`config.mk`:
```
export PLATFORM = asap7
export DESIGN_NAME = sipo_word_rx_flat
export DESIGN_NICKNAME = d
export VERILOG_FILES = /design/src/rtl/sipo_word_rx_if.sv /design/src/rtl/sipo_word_rx.sv /design/src/flat_wrapper.sv
export SDC_FILE = /design/constraint.sdc
export NUM_CORES = 1
export LEC_CHECK = 0
export BUFFER_PORTS_ARGS = -buffer_cell BUFx3_ASAP7_75t_R
export CAP_MARGIN = 25
export CORE_UTILIZATION = 40
export CORNER = WC
export DETAILED_ROUTE_END_ITERATION = 6
export PLACE_DENSITY_LB_ADDON = 0.3
export SLEW_MARGIN = 20
export SYNTH_ARGS = -nofsm -noshare
export SYNTH_HDL_FRONTEND = slang
export SYNTH_SLANG_ARGS = --single-unit
```
`constraint.sdc`:
```
# times in ps, capacitances in fF
create_clock -name clk -period 480 [get_ports clk]
set_input_delay 96 -clock clk [delete_from_list [all_inputs] [get_ports clk]]
set_output_delay 96 -clock clk [all_outputs]
set_load 3 [all_outputs]
```
`src/rtl/sipo_word_rx_if.sv`:
```
// ---------------------------------------------------------------------------
// sipo_word_rx_if
//   Bundles the serial input side and the parallel output side of
//   sipo_word_rx into one interface.
//
//   Parameters:
//     WIDTH       data bits per assembled word
//
//   Signals:
//     sin         serial data bit
//     sin_valid   qualifies sin on the current edge
//     sync_clr    restart word alignment
//     pout_ready  consumer accepts pout this cycle
//     ovf_clr     clear sticky overflow flag
//     pout        assembled word
//     pout_valid  pout holds an undelivered word
//     busy        partial word in progress
//     ovf         sticky: a completed word was dropped
//     perr        parity error flag for the word on pout
//
//   Handshake: a word on pout is transferred on any rising clk edge where
//   pout_valid=1 and pout_ready=1. While pout_valid=1 and pout_ready=0 the
//   receiver holds pout, pout_valid and perr stable. pout_ready may be
//   driven independently of pout_valid; it has no effect while
//   pout_valid=0.
//
//   Modports:
//     master  producer/consumer side (drives serial input and pout_ready)
//     slave   the receiver itself
// ---------------------------------------------------------------------------
interface sipo_word_rx_if #(
  parameter int WIDTH = 8
);
  logic             sin;
  logic             sin_valid;
  logic             sync_clr;
  logic             pout_ready;
  logic             ovf_clr;
  logic [WIDTH-1:0] pout;
  logic             pout_valid;
  logic             busy;
  logic             ovf;
  logic             perr;

  modport master (
    output sin,
    output sin_valid,
    output sync_clr,
    output pout_ready,
    output ovf_clr,
    input  pout,
    input  pout_valid,
    input  busy,
    input  ovf,
    input  perr
  );

  modport slave (
    input  sin,
    input  sin_valid,
    input  sync_clr,
    input  pout_ready,
    input  ovf_clr,
    output pout,
    output pout_valid,
    output busy,
    output ovf,
    output perr
  );
endinterface

```
`src/rtl/sipo_word_rx.sv`:
```
// ---------------------------------------------------------------------------
// sipo_word_rx
//   Collects an LSB-first serial bit stream into WIDTH-bit words and presents
//   each completed word on a registered output with a valid/ready handshake.
//   Word alignment can be restarted with sync_clr. A word that completes
//   while the previous one is still waiting (pout_valid=1, pout_ready=0) is
//   dropped and sets the sticky ovf flag.
//
//   Optional feature (macro SIPO_WORD_RX_PARITY_CHK_EN):
//     After WIDTH data bits one further accepted bit is taken as an even
//     parity bit; perr reports XOR(data, parity) for the word on pout.
//     Without the macro words are exactly WIDTH bits and perr is 0.
//
//   Parameters:
//     WIDTH      data bits per word (minimum 2)
//
//   Ports:
//     clk        clock, all state changes on posedge
//     rst        asynchronous active-low reset
//     bus        sipo_word_rx_if.slave (serial input, parallel output,
//                status flags)
//     dbg_state  current alignment state (0 = COLLECT, 1 = PARITY)
// ---------------------------------------------------------------------------
module sipo_word_rx #(
  parameter int WIDTH = 8
) (
  input  logic           clk,
  input  logic           rst,
  sipo_word_rx_if.slave  bus,
  output logic [0:0]     dbg_state
);

  localparam int CNT_W = $clog2(WIDTH + 1);
  localparam logic [CNT_W-1:0] LAST_IDX = CNT_W'(WIDTH - 1);

  typedef enum logic [0:0] {
    ST_COLLECT = 1'b0,
    ST_PARITY  = 1'b1
  } state_t;

  state_t           state;
  logic [CNT_W-1:0] count;
  logic [WIDTH-1:0] shreg;
  logic [WIDTH-1:0] pout_q;
  logic             valid_q;
  logic             busy_q;
  logic             ovf_q;

  logic             complete;
  logic             consume;
  logic             deliver;
  logic             drop;
  logic [WIDTH-1:0] word;

`ifdef SIPO_WORD_RX_PARITY_CHK_EN
  logic             perr_q;
  logic             word_perr;
`else
  // Without the parity stage the oldest shreg bit is shifted out on the
  // completing edge and never read.
  logic             unused_bit;
  assign unused_bit = shreg[0];
`endif

  // Completion detection and output-side decisions for this edge.
  always_comb begin
    consume  = valid_q & bus.pout_ready;
    complete = 1'b0;
    word     = {bus.sin, shreg[WIDTH-1:1]};
`ifdef SIPO_WORD_RX_PARITY_CHK_EN
    word_perr = 1'b0;
    // The data bits are already in shreg; this edge carries the parity bit.
    if (bus.sin_valid && !bus.sync_clr && state == ST_PARITY) begin
      complete  = 1'b1;
      word      = shreg;
      word_perr = (^shreg) ^ bus.sin;
    end
`else
    if (bus.sin_valid && !bus.sync_clr && count == LAST_IDX) begin
      complete = 1'b1;
    end
`endif
    // A completed word loads if the slot is empty or is being emptied now.
    deliver = complete & (~valid_q | bus.pout_ready);
    drop    = complete & valid_q & ~bus.pout_ready;
  end

  always_ff @(posedge clk or negedge rst) begin
    if (!rst) begin
      state   <= ST_COLLECT;
      count   <= '0;
      shreg   <= '0;
      busy_q  <= 1'b0;
      pout_q  <= '0;
      valid_q <= 1'b0;
      ovf_q   <= 1'b0;
`ifdef SIPO_WORD_RX_PARITY_CHK_EN
      perr_q  <= 1'b0;
`endif
    end else begin
      // Input side: alignment counter and shift register.
      if (bus.sync_clr) begin
        state <= ST_COLLECT;
        if (bus.sin_valid) begin
          // The bit arriving with sync_clr is bit 0 of the new word.
          shreg  <= {bus.sin, {(WIDTH-1){1'b0}}};
          count  <= CNT_W'(1);
          busy_q <= 1'b1;
        end else begin
          shreg  <= '0;
          count  <= '0;
          busy_q <= 1'b0;
        end
      end else if (bus.sin_valid) begin
        if (complete) begin
          count  <= '0;
          busy_q <= 1'b0;
          state  <= ST_COLLECT;
        end else begin
          shreg  <= {bus.sin, shreg[WIDTH-1:1]};
          count  <= count + CNT_W'(1);
          busy_q <= 1'b1;
`ifdef SIPO_WORD_RX_PARITY_CHK_EN
          if (count == LAST_IDX) begin
            state <= ST_PARITY;
          end
`endif
        end
      end

      // Output side: single-entry word register with handshake.
      if (deliver) begin
        pout_q  <= word;
        valid_q <= 1'b1;
`ifdef SIPO_WORD_RX_PARITY_CHK_EN
        perr_q  <= word_perr;
`endif
      end else if (consume) begin
        valid_q <= 1'b0;
`ifdef SIPO_WORD_RX_PARITY_CHK_EN
        perr_q  <= 1'b0;
`endif
      end

      // Sticky overflow; a new drop wins over a clear on the same edge.
      if (drop) begin
        ovf_q <= 1'b1;
      end else if (bus.ovf_clr) begin
        ovf_q <= 1'b0;
      end
    end
  end

  assign bus.pout       = pout_q;
  assign bus.pout_valid = valid_q;
  assign bus.busy       = busy_q;
  assign bus.ovf        = ovf_q;
`ifdef SIPO_WORD_RX_PARITY_CHK_EN
  assign bus.perr       = perr_q;
`else
  assign bus.perr       = 1'b0;
`endif
  assign dbg_state      = state;

endmodule

```
`src/flat_wrapper.sv`:
```
// flat-port wrapper written by rule: the top's interface ports become plain ports
module sipo_word_rx_flat 
#(
  parameter int WIDTH = 8
)
  (clk, rst, dbg_state, bus_sin, bus_sin_valid, bus_sync_clr, bus_pout_ready, bus_ovf_clr, bus_pout, bus_pout_valid, bus_busy, bus_ovf, bus_perr);
  sipo_word_rx_if #(.WIDTH(WIDTH)) bus_i ();
  input  logic clk;
  input  logic rst;
  output logic [0:0] dbg_state;
  input wire logic [$bits(bus_i.sin)-1:0] bus_sin;
  input wire logic [$bits(bus_i.sin_valid)-1:0] bus_sin_valid;
  input wire logic [$bits(bus_i.sync_clr)-1:0] bus_sync_clr;
  input wire logic [$bits(bus_i.pout_ready)-1:0] bus_pout_ready;
  input wire logic [$bits(bus_i.ovf_clr)-1:0] bus_ovf_clr;
  output wire logic [$bits(bus_i.pout)-1:0] bus_pout;
  output wire logic [$bits(bus_i.pout_valid)-1:0] bus_pout_valid;
  output wire logic [$bits(bus_i.busy)-1:0] bus_busy;
  output wire logic [$bits(bus_i.ovf)-1:0] bus_ovf;
  output wire logic [$bits(bus_i.perr)-1:0] bus_perr;
  assign bus_i.sin = bus_sin;
  assign bus_i.sin_valid = bus_sin_valid;
  assign bus_i.sync_clr = bus_sync_clr;
  assign bus_i.pout_ready = bus_pout_ready;
  assign bus_i.ovf_clr = bus_ovf_clr;
  assign bus_pout = bus_i.pout;
  assign bus_pout_valid = bus_i.pout_valid;
  assign bus_busy = bus_i.busy;
  assign bus_ovf = bus_i.ovf;
  assign bus_perr = bus_i.perr;
  sipo_word_rx #(.WIDTH(WIDTH)) u_core (.clk(clk), .rst(rst), .bus(bus_i), .dbg_state(dbg_state));
endmodule
```
# Word-level counts from Yosys, hierarchy flattened
# Index checks and enable logic that the tools add are counted.
# word_totals
word_cells	46
ff_bits	24
output_inout_bits	13
# classes
n_reduce_logical	9
eq_ne	2
add_sub_neg	1
n_mux	20
n_bitwise	7
# op_table
operator	count
$mux 8	4
$mux 1	13
$mux 4	3
$reduce_bool 2->1	4
$add 4x1->4 const B	1
$and 1x1->1	4
$eq 4x3->1 const B	1
$reduce_and 2->1	2
$logic_and 1x1->1	2
$ne 2x2->1 const B	1
$not 1->1	2
$logic_not 1->1	1
$or 1x1->1	1

# Logic depth before layout (Yosys ltp)
# Gate-level depths: netlist (run 1).
# logic_depth
ltp_word	7
mapped_depth	5

# Least setup slack after synthesis (run 1)
# Ideal clock, no wire load.
# synth_timing
path_type	reg2reg
startpoint	register u_core.count[0]
endpoint	register u_core.pout_q[7], in the netlist u_core.bus.pout[7]
t_arrival_ps	293.9
t_required_ps	445.1
path_stages_with_launch	6
slack_ps	151.2
path_cell_list	DFFASRHQNx1 NOR2x1 AND3x1 BUFx2 NAND2x2 AO21x1
# synth_via
elab_chain_len	4
# synth_rtl
element	line	text
from (decl)	sipo_word_rx.sv:42	logic [CNT_W-1:0] count;
from (signal assigned)	sipo_word_rx.sv:121	count <= count + CNT_W'(1);
$eq 4x3->1	sipo_word_rx.sv:79	if (bus.sin_valid && !bus.sync_clr && count == LAST_IDX) begin
$logic_and 1x1->1	sipo_word_rx.sv:79	
$mux 1	sipo_word_rx.sv:79	
$and 1x1->1	sipo_word_rx.sv:84	deliver = complete & (~valid_q | bus.pout_ready);
to (signal assigned)	sipo_word_rx.sv:133	pout_q <= word;
to (decl)	sipo_word_rx.sv:44	logic [WIDTH-1:0] pout_q;
# No other way between the ends.
# A chain may end at the register's enable or synchronous reset.

# Worst setup path after layout (run 1)
# layout_timing
startpoint	register u_core.count[0]
endpoint	register u_core.pout_q[2], in the netlist u_core.bus.pout[2]
# Same word-level chain as after synthesis.

==> impl_metrics.py, run 1 <==
metrics = {
    "timing": {
        "period_needed_ps": 357,
        "fin_setup_tns_ps": 0,
        "period_share": 0.744,
        "rsz0062_at_grt": "false",
        "fmax_mhz": 2800,
        "worst_slew_pin_slew_ps": 114,
        "skew_ps": 8.38,
        "slew-limit-headroom": 0.644,
        "finalSetupViolations": 0,
        "hold_viol_final": 0,
        "layout_setup_ws_ps": 123,
        "maxSlewViolCount": 0,
    },
    "worst_setup_path": {
        "crit_buf_inv": 0,
        "r2r_start": "u_core.count[0]",
        "crit_path_max_fanout": 10,
        "worst-setup-path-type": "flip-flop to flip-flop",
        "cp_num_cells": 4,
        "worstPathArrival_ps": 398,
        "critPathLaunchType": "flip-flop",
        "startpoint": "u_core.count[0]",
        "reg2reg_depth": 4,
        "required_ps": 521,
        "cpMaxStageDelayCell": "DFFASRHQNx1",
        "max_stage_delay_ps": 124,
        "cp-end-kind": "flip-flop",
        "regToRegSetupSlack_ps": 123,
        "cp_top_family": "simple AND/OR/NAND/NOR gates",
        "cp_cell_sequence": "NOR2x1 -> AND3x1 -> NAND2x2 -> AOI21x1",
    },
    "pwr": {
        "powerDensity_mw_per_mm2": 3690,
        "power.share.clock": 0.275,
        "pwr-share-seq": 0.528,
        "ir_drop_mv": 1.04,
        "p_sw_uw": 22.8,
        "power_frac_comb": 0.197,
        "leakage_uw": 0.165,
        "internal_power_uw": 44.6,
        "swShare": 0.337,
    },
    "layout": {
        "fin_nets": 137,
        "layout_common_cells": "22 x DFFASRHQNx1, 22 x TIEHIx1, 17 x BUFx3",
        "fillers": 189,
        "finalInstanceArea_um2": 18.3,
        "syn2layout_area_growth_pct": 23.7,
        "regArea_um2": 8.34,
        "multi_input_area_um2": 5.18,
        "antennaDiodeCount": 0,
        "drive_gt1_frac": 0.233,
    },
    "cts": {
        "cts_buffer_depth": 2,
        "cts-htree-levels": 1,
        "cts_buffers": 3,
        "clk_latency_ps": 71,
        "cts_root_buffer": "BUFx2",
        "clock_sinks": 22,
        "cts_hold_buf": 0,
        "cts_resized": 0,
        "cts_tree": "done",
        "cts.clk_slew.worst_paths_ps": 60,
        "cts_setup_buffers": 0,
    },
    "drt": {
        "drt_iter0_drc": 13,
        "vias": 911,
        "drc": 0,
        "final_antenna_net_count": 0,
        "routed_wirelength_um": 222,
        "firstDrtPassIters": 2,
        "post_drt_wl_per_cell_um": 1.28,
        "via_per_inst": 5.27,
    },
    "synthesis": {
        "ys_types": 21,
        "netlist_area_um2": 14.8,
        "ys_warn_count": 1,
        "syn-instance-count": 92,
        "ys_ff_latch": 22,
        "postSynthAreaPerCell_um2": 0.161,
        "ys_seq_area_frac": 0.563,
    },
    "placement": {
        "post-dp-hpwl_um": 180,
        "gp_congestion": 0.494,
        "dpl_cell_area_um2": 18.0,
        "io_buffers": 17,
        "pre_cts_slack_ps": 118,
    },
    "status": {
        "status": "complete, no violations",
    },
    "grt": {
        "overflow": 0,
        "grt.total_usage": 0.0457,
        "grt_max_degree": 23,
        "grt_pass1_wl_um": 385,
        "grt_pass1_vias": 837,
    },
    "floorplanning": {
        "fp.dieH_um": 8.09,
        "rows": 22,
        "start_util": 0.412,
        "core_um2": 35.9,
        "die_x_um": 8.09,
        "die-area_um2": 65.4,
        "io_pins": 20,
    },
    "worst_hold_path": {
        "hold_path.class": "input pin to asynchronous set/reset pin",
    },
    "flow_run": {
        "drv_cap": 0,
    },
}
## registers in the layout, summed over array words and instances (netlist names)
name	count
u_core.bus.ovf	1
u_core.bus.busy	1
u_core.bus.pout_valid	1
u_core.shreg	7
u_core.bus.pout	8
u_core.count	4
## kinds of logic after synthesis
family,count (synthesis),share of synthesized area
and+or+nand+nor,25,0.157
DFF,22,0.563
AOI/OAI and AO/OA,21,0.181
buffers and inverters,21,0.0817
other,2,0.00591
xor gates and xnor gates,1,0.0108
## stage by stage
| step | util | cells | total power [uW] | hold slack [ps] |
|---|---|---|---|---|
| 6_report | 0.510 | 173 | 67.6 | 18.0 |
| 4_1_cts | 0.510 | 173 | 68.3 | 19.4 |
| 5_1_grt | 0.510 | 173 | 70.0 | 18.6 |
| 3_5_place_dp | 0.502 | 169 | 50.2 | 84.3 |
| 2_1_floorplan | - | 114 | 45.5 | 67.8 |
| 3_3_place_gp | 0.502 | 169 | 50.1 | 83.5 |
## cell type report
type                            instances  share of cell area
Multi-Input combinational cell         47               0.282
Tap cell                               44              0.0700
Clock inverter                          1             0.00398
Sequential cell                        22               0.455
Inverter                               15              0.0382
Tie cell                               24              0.0573
Clock buffer                            3              0.0119
Timing Repair Buffer                   17              0.0811
## final timing paths
check / endpoint
min in group clk: u_core.bus.ovf
worst max-delay path: u_core.bus.pout[2]
max in group asynchronous: u_core.shreg[3]
worst max register to register: u_core.bus.pout[2]
worst min register to register: u_core.bus.ovf
worst min-delay path: u_core.bus.pout[5]
## cell usage after synthesis
cell | number | area share
AO21x1 | 2 | 0.012
OR2x2 | 1 | 0.0059
AOI21x1 | 7 | 0.055
TIEHIx1 | 1 | 0.0030
OR4x2 | 1 | 0.0079
NAND2x2 | 1 | 0.0098
TIELOx1 | 1 | 0.0030
NOR2x1 | 3 | 0.018
BUFx2 | 5 | 0.025
XNOR2x2 | 1 | 0.011
OR2x4 | 2 | 0.016
AND3x1 | 12 | 0.071
OA21x2 | 2 | 0.014
NAND2x1 | 3 | 0.018
BUFx6f | 1 | 0.0098
OR3x1 | 2 | 0.012
AOI211x1 | 1 | 0.012
DFFASRHQNx1 | 22 | 0.56
OAI22x1 | 9 | 0.089
INVx1 | 14 | 0.041
INVx4 | 1 | 0.0059
## layer usage
layer / share of wire / vias to the layer above / wire [um] / global-route usage
M1: - / 349 / - / -
M2: 0.39 / 504 / 86 / 0.103
M3: 0.50 / 46 / 110 / 0.0849
M4: 0.081 / 12 / 18 / 0.0176
M5: 0.032 / 0 / 7 / 0.0192
M6: 0 / 0 / 0 / 0
M7: 0 / - / 0 / 0
## power by group through the flow
| stage | Sequential (uW) | Clock [uW] | Combinational, uW |
|---|---|---|---|
| 6_report | 35.7 | 18.6 | 13.3 |
| 5_1_grt | 35.9 | 20.0 | 14.1 |
| 4_1_cts | 35.7 | 19.1 | 13.4 |
| 3_5_place_dp | 36.8 | 0 | 13.4 |
| 3_3_place_gp | 36.7 | 0 | 13.3 |
| 2_1_floorplan | 36.4 | 0 | 9.11 |
No activity file was read; power rests on OpenSTA's default activity.
==> inputs of run 2 (changes only) <==
ABC_AREA = 1   (was default)
clock period = 361 ps   (was 480 ps; I/O delays follow)
==> impl_metrics.py, run 2 <==
metrics = {
    "layout": {
        "layout_common_cells": "22 x INVx1, 22 x DFFASRHQNx1, 22 x TIEHIx1",
        "drive_gt1_frac": 0.298,
        "final_core_util": 0.517,
        "largest_reg_flops": 8,
        "antennaDiodeCount": 0,
        "finalInstanceArea_um2": 22.1,
        "fin_nets": 169,
        "syn2layout_area_growth_pct": 25.8,
    },
    "pwr": {
        "power_frac_comb": 0.159,
        "internal_power_uw": 52.2,
        "total_power_uw": 78.6,
        "ir_drop_mv": 1.08,
        "swShare": 0.333,
        "leakage_uw": 0.223,
        "pwr-share-seq": 0.446,
        "p_sw_uw": 26.2,
        "powerDensity_mw_per_mm2": 3560,
        "power.share.clock": 0.394,
    },
    "floorplanning": {
        "start_util": 0.411,
        "io_pins": 20,
        "rows": 24,
        "die-area_um2": 74.4,
        "fp.dieH_um": 8.62,
        "die_x_um": 8.62,
        "core_um2": 42.7,
    },
    "timing": {
        "slew-limit-headroom": 0.685,
        "finalSetupViolations": 0,
        "fmax_mhz": 2880,
        "hold_viol_final": 0,
        "fin_setup_tns_ps": 0,
        "maxSlewViolCount": 0,
        "skew_ps": 7.61,
        "period_share": 0.961,
        "rsz0062_at_grt": "false",
        "period_needed_ps": 347,
        "worst_slew_pin_slew_ps": 101,
    },
    "grt": {
        "use_m4": 0.0131,
        "grt_pass1_vias": 998,
        "m2_usage": 0.105,
        "grt_use_m3": 0.0877,
        "grt_max_degree": 23,
        "grt_busiest_layer": "M2",
        "grt.total_usage": 0.0466,
        "grt_pass1_wl_um": 448,
        "overflow": 0,
    },
    "synthesis": {
        "synth_simple_gate_area_share": 0.294,
        "ys_ff_latch": 22,
        "synthXorXnorAreaFrac": 0,
        "synth_top_area_share": 0.475,
        "synth_comb_area_leader": "simple AND/OR/NAND/NOR gates",
        "netlist_area_um2": 17.6,
        "ys_types": 20,
        "ys_seq_area_frac": 0.475,
        "synthTopCellsByArea": "DFFASRHQNx1 48%, OAI21x1 11%, NAND2x2 10%",
        "syn-instance-count": 115,
        "yosys.area_share.adder": 0,
        "ys_warn_count": 1,
        "synth_ff_type": "DFFASRHQNx1",
        "async_reset_ff_frac": 1.00,
        "synth_common_cells": "22 x DFFASRHQNx1, 22 x INVx1, 16 x OAI21x1, 12 x NAND2x2, 9 x NAND2x1",
        "synth_top_area_cell": "DFFASRHQNx1",
        "postSynthAreaPerCell_um2": 0.153,
        "synth_compound_area_frac": 0.148,
    },
    "cts": {
        "cts.clk_slew.worst_paths_ps": 59,
        "cts-htree-levels": 1,
        "cts_buffer_depth": 2,
        "clk_latency_ps": 71,
        "cts_tree": "done",
        "cts_setup_buffers": 0,
        "cts_root_buffer": "BUFx2",
        "clock_sinks": 22,
        "cts_buffers": 3,
    },
    "worst_setup_path": {
        "cp-end-kind": "flip-flop",
        "cp_cell_sequence": "INVx2 -> NAND2x2 -> NOR2x2 -> NAND2x2 -> OAI21x1 -> NAND2x2",
        "required_ps": 406,
        "path_common_cell": "NAND2x2",
        "crit_path_max_fanout": 10,
        "crit_buf_inv": 1,
        "worstPathArrival_ps": 392,
        "cp_top_family": "simple AND/OR/NAND/NOR gates",
        "worst-setup-path-type": "flip-flop to flip-flop",
        "critPathLaunchType": "flip-flop",
        "cpMaxStageDelayCell": "DFFASRHQNx1",
        "max_stage_delay_ps": 110,
    },
    "drt": {
        "routed_wirelength_um": 254,
        "drc": 0,
        "drt_iter0_drc": 7,
        "wl_m3_um": 126,
        "final_antenna_net_count": 0,
        "wl_m4_um": 13,
        "vias": 1042,
        "via_per_inst": 4.99,
        "wl_m2_um": 103,
        "post_drt_wl_per_cell_um": 1.22,
        "firstDrtPassIters": 2,
    },
    "placement": {
        "post-dp-hpwl_um": 207,
        "dpl_cell_area_um2": 21.5,
        "io_buffers": 17,
        "gp_congestion": 0.481,
    },
    "status": {
        "status": "complete, no violations",
    },
    "flow_run": {
        "drv_cap": 0,
    },
    "worst_hold_path": {
        "hold_path.class": "input pin to asynchronous set/reset pin",
    },
}
-- run 2: changes by cell type after synthesis, sizes merged, moves of 5 or more --
cell   delta
AND3     -11
AOI21     -6
INV      +11
NAND2    +17
NAND3     +8
NOR2      +5
OAI21    +16
OAI22     -8
-- run 2: cell type report --
| cell class | count | area [um2] |
|---|---|---|
| Inverter | 26 | 1.22 |
| Fill cell | 238 | 20.6 |
| Timing Repair Buffer | 22 | 1.92 |
| Sequential cell | 22 | 8.34 |
| Tap cell | 48 | 1.40 |
| Multi-Input combinational cell | 63 | 7.76 |
| Tie cell | 24 | 1.05 |
| Clock buffer | 4 | 0.394 |
-- run 2: worst reg2reg max path, delay by kind of cell (launching register included) --
| family | cells | stage delay [ps] |
|---|---|---|
| simple gates | 4 | 152 |
| flops | 1 | 110 |
| compound gates | 1 | 36 |
| buf+inv | 1 | 23 |
-- run 2: path summary, 6_finish.rpt --
| path | from | end | slack [ps] | cells past startpoint |
|---|---|---|---|---|
| max | u_core.count[0] | u_core.bus.pout[2] | 14 | 6 |
| min reg2reg | u_core.shreg[3] | u_core.shreg[3] | 80 | 1 |
| min | rst | u_core.bus.ovf | 18 | 2 |
| max in group asynchronous | rst | u_core.shreg[2] | 306 | 2 |
| min in group clk | bus_ovf_clr | u_core.bus.ovf | 19 | 3 |
| max reg2reg | u_core.count[0] | u_core.bus.pout[2] | 14 | 6 |
-- run 2: layer usage --
layer / vias to the layer above / share of wire
M3: 29 / 0.50
M2: 583 / 0.41
M6: 0 / 0
M4: 13 / 0.051
M5: 0 / 0.043
M1: 417 / -
M7: - / 0
-- run 2: kinds of logic after synthesis --
| family | Yosys count |
|---|---|
| flip-flops | 22 |
| AND/OR/NAND/NOR | 40 |
| AO/OA/AOI/OAI | 23 |
| buffers and inverters | 28 |
| other | 2 |
-- run 2: through the flow --
stage	hold slack (ps)	cells	setup slack, ps
5_1_grt	14.3	209	3.38
2_1_floorplan	44.0	137	39.2
6_report	18.3	209	13.9
3_3_place_gp	81.7	203	28.4
4_1_cts	17.5	209	15.2
3_5_place_dp	82.9	203	22.5
-- run 2: timing repair --
item,CTS,global route
hold buffers,2,0
hold endpoints to repair,23,0
resized for setup,0,0
-- run 2: power groups by stage --
stage	registers [uW]	logic, uW	clock network [uW]
after floorplan	36.2	8.53	0
after global placement	36.2	12.1	0
after detailed placement	36.2	12.3	0
after CTS	35.1	12.6	32.0
after global routing	35.2	13.3	33.6
final	35.1	12.5	31.0
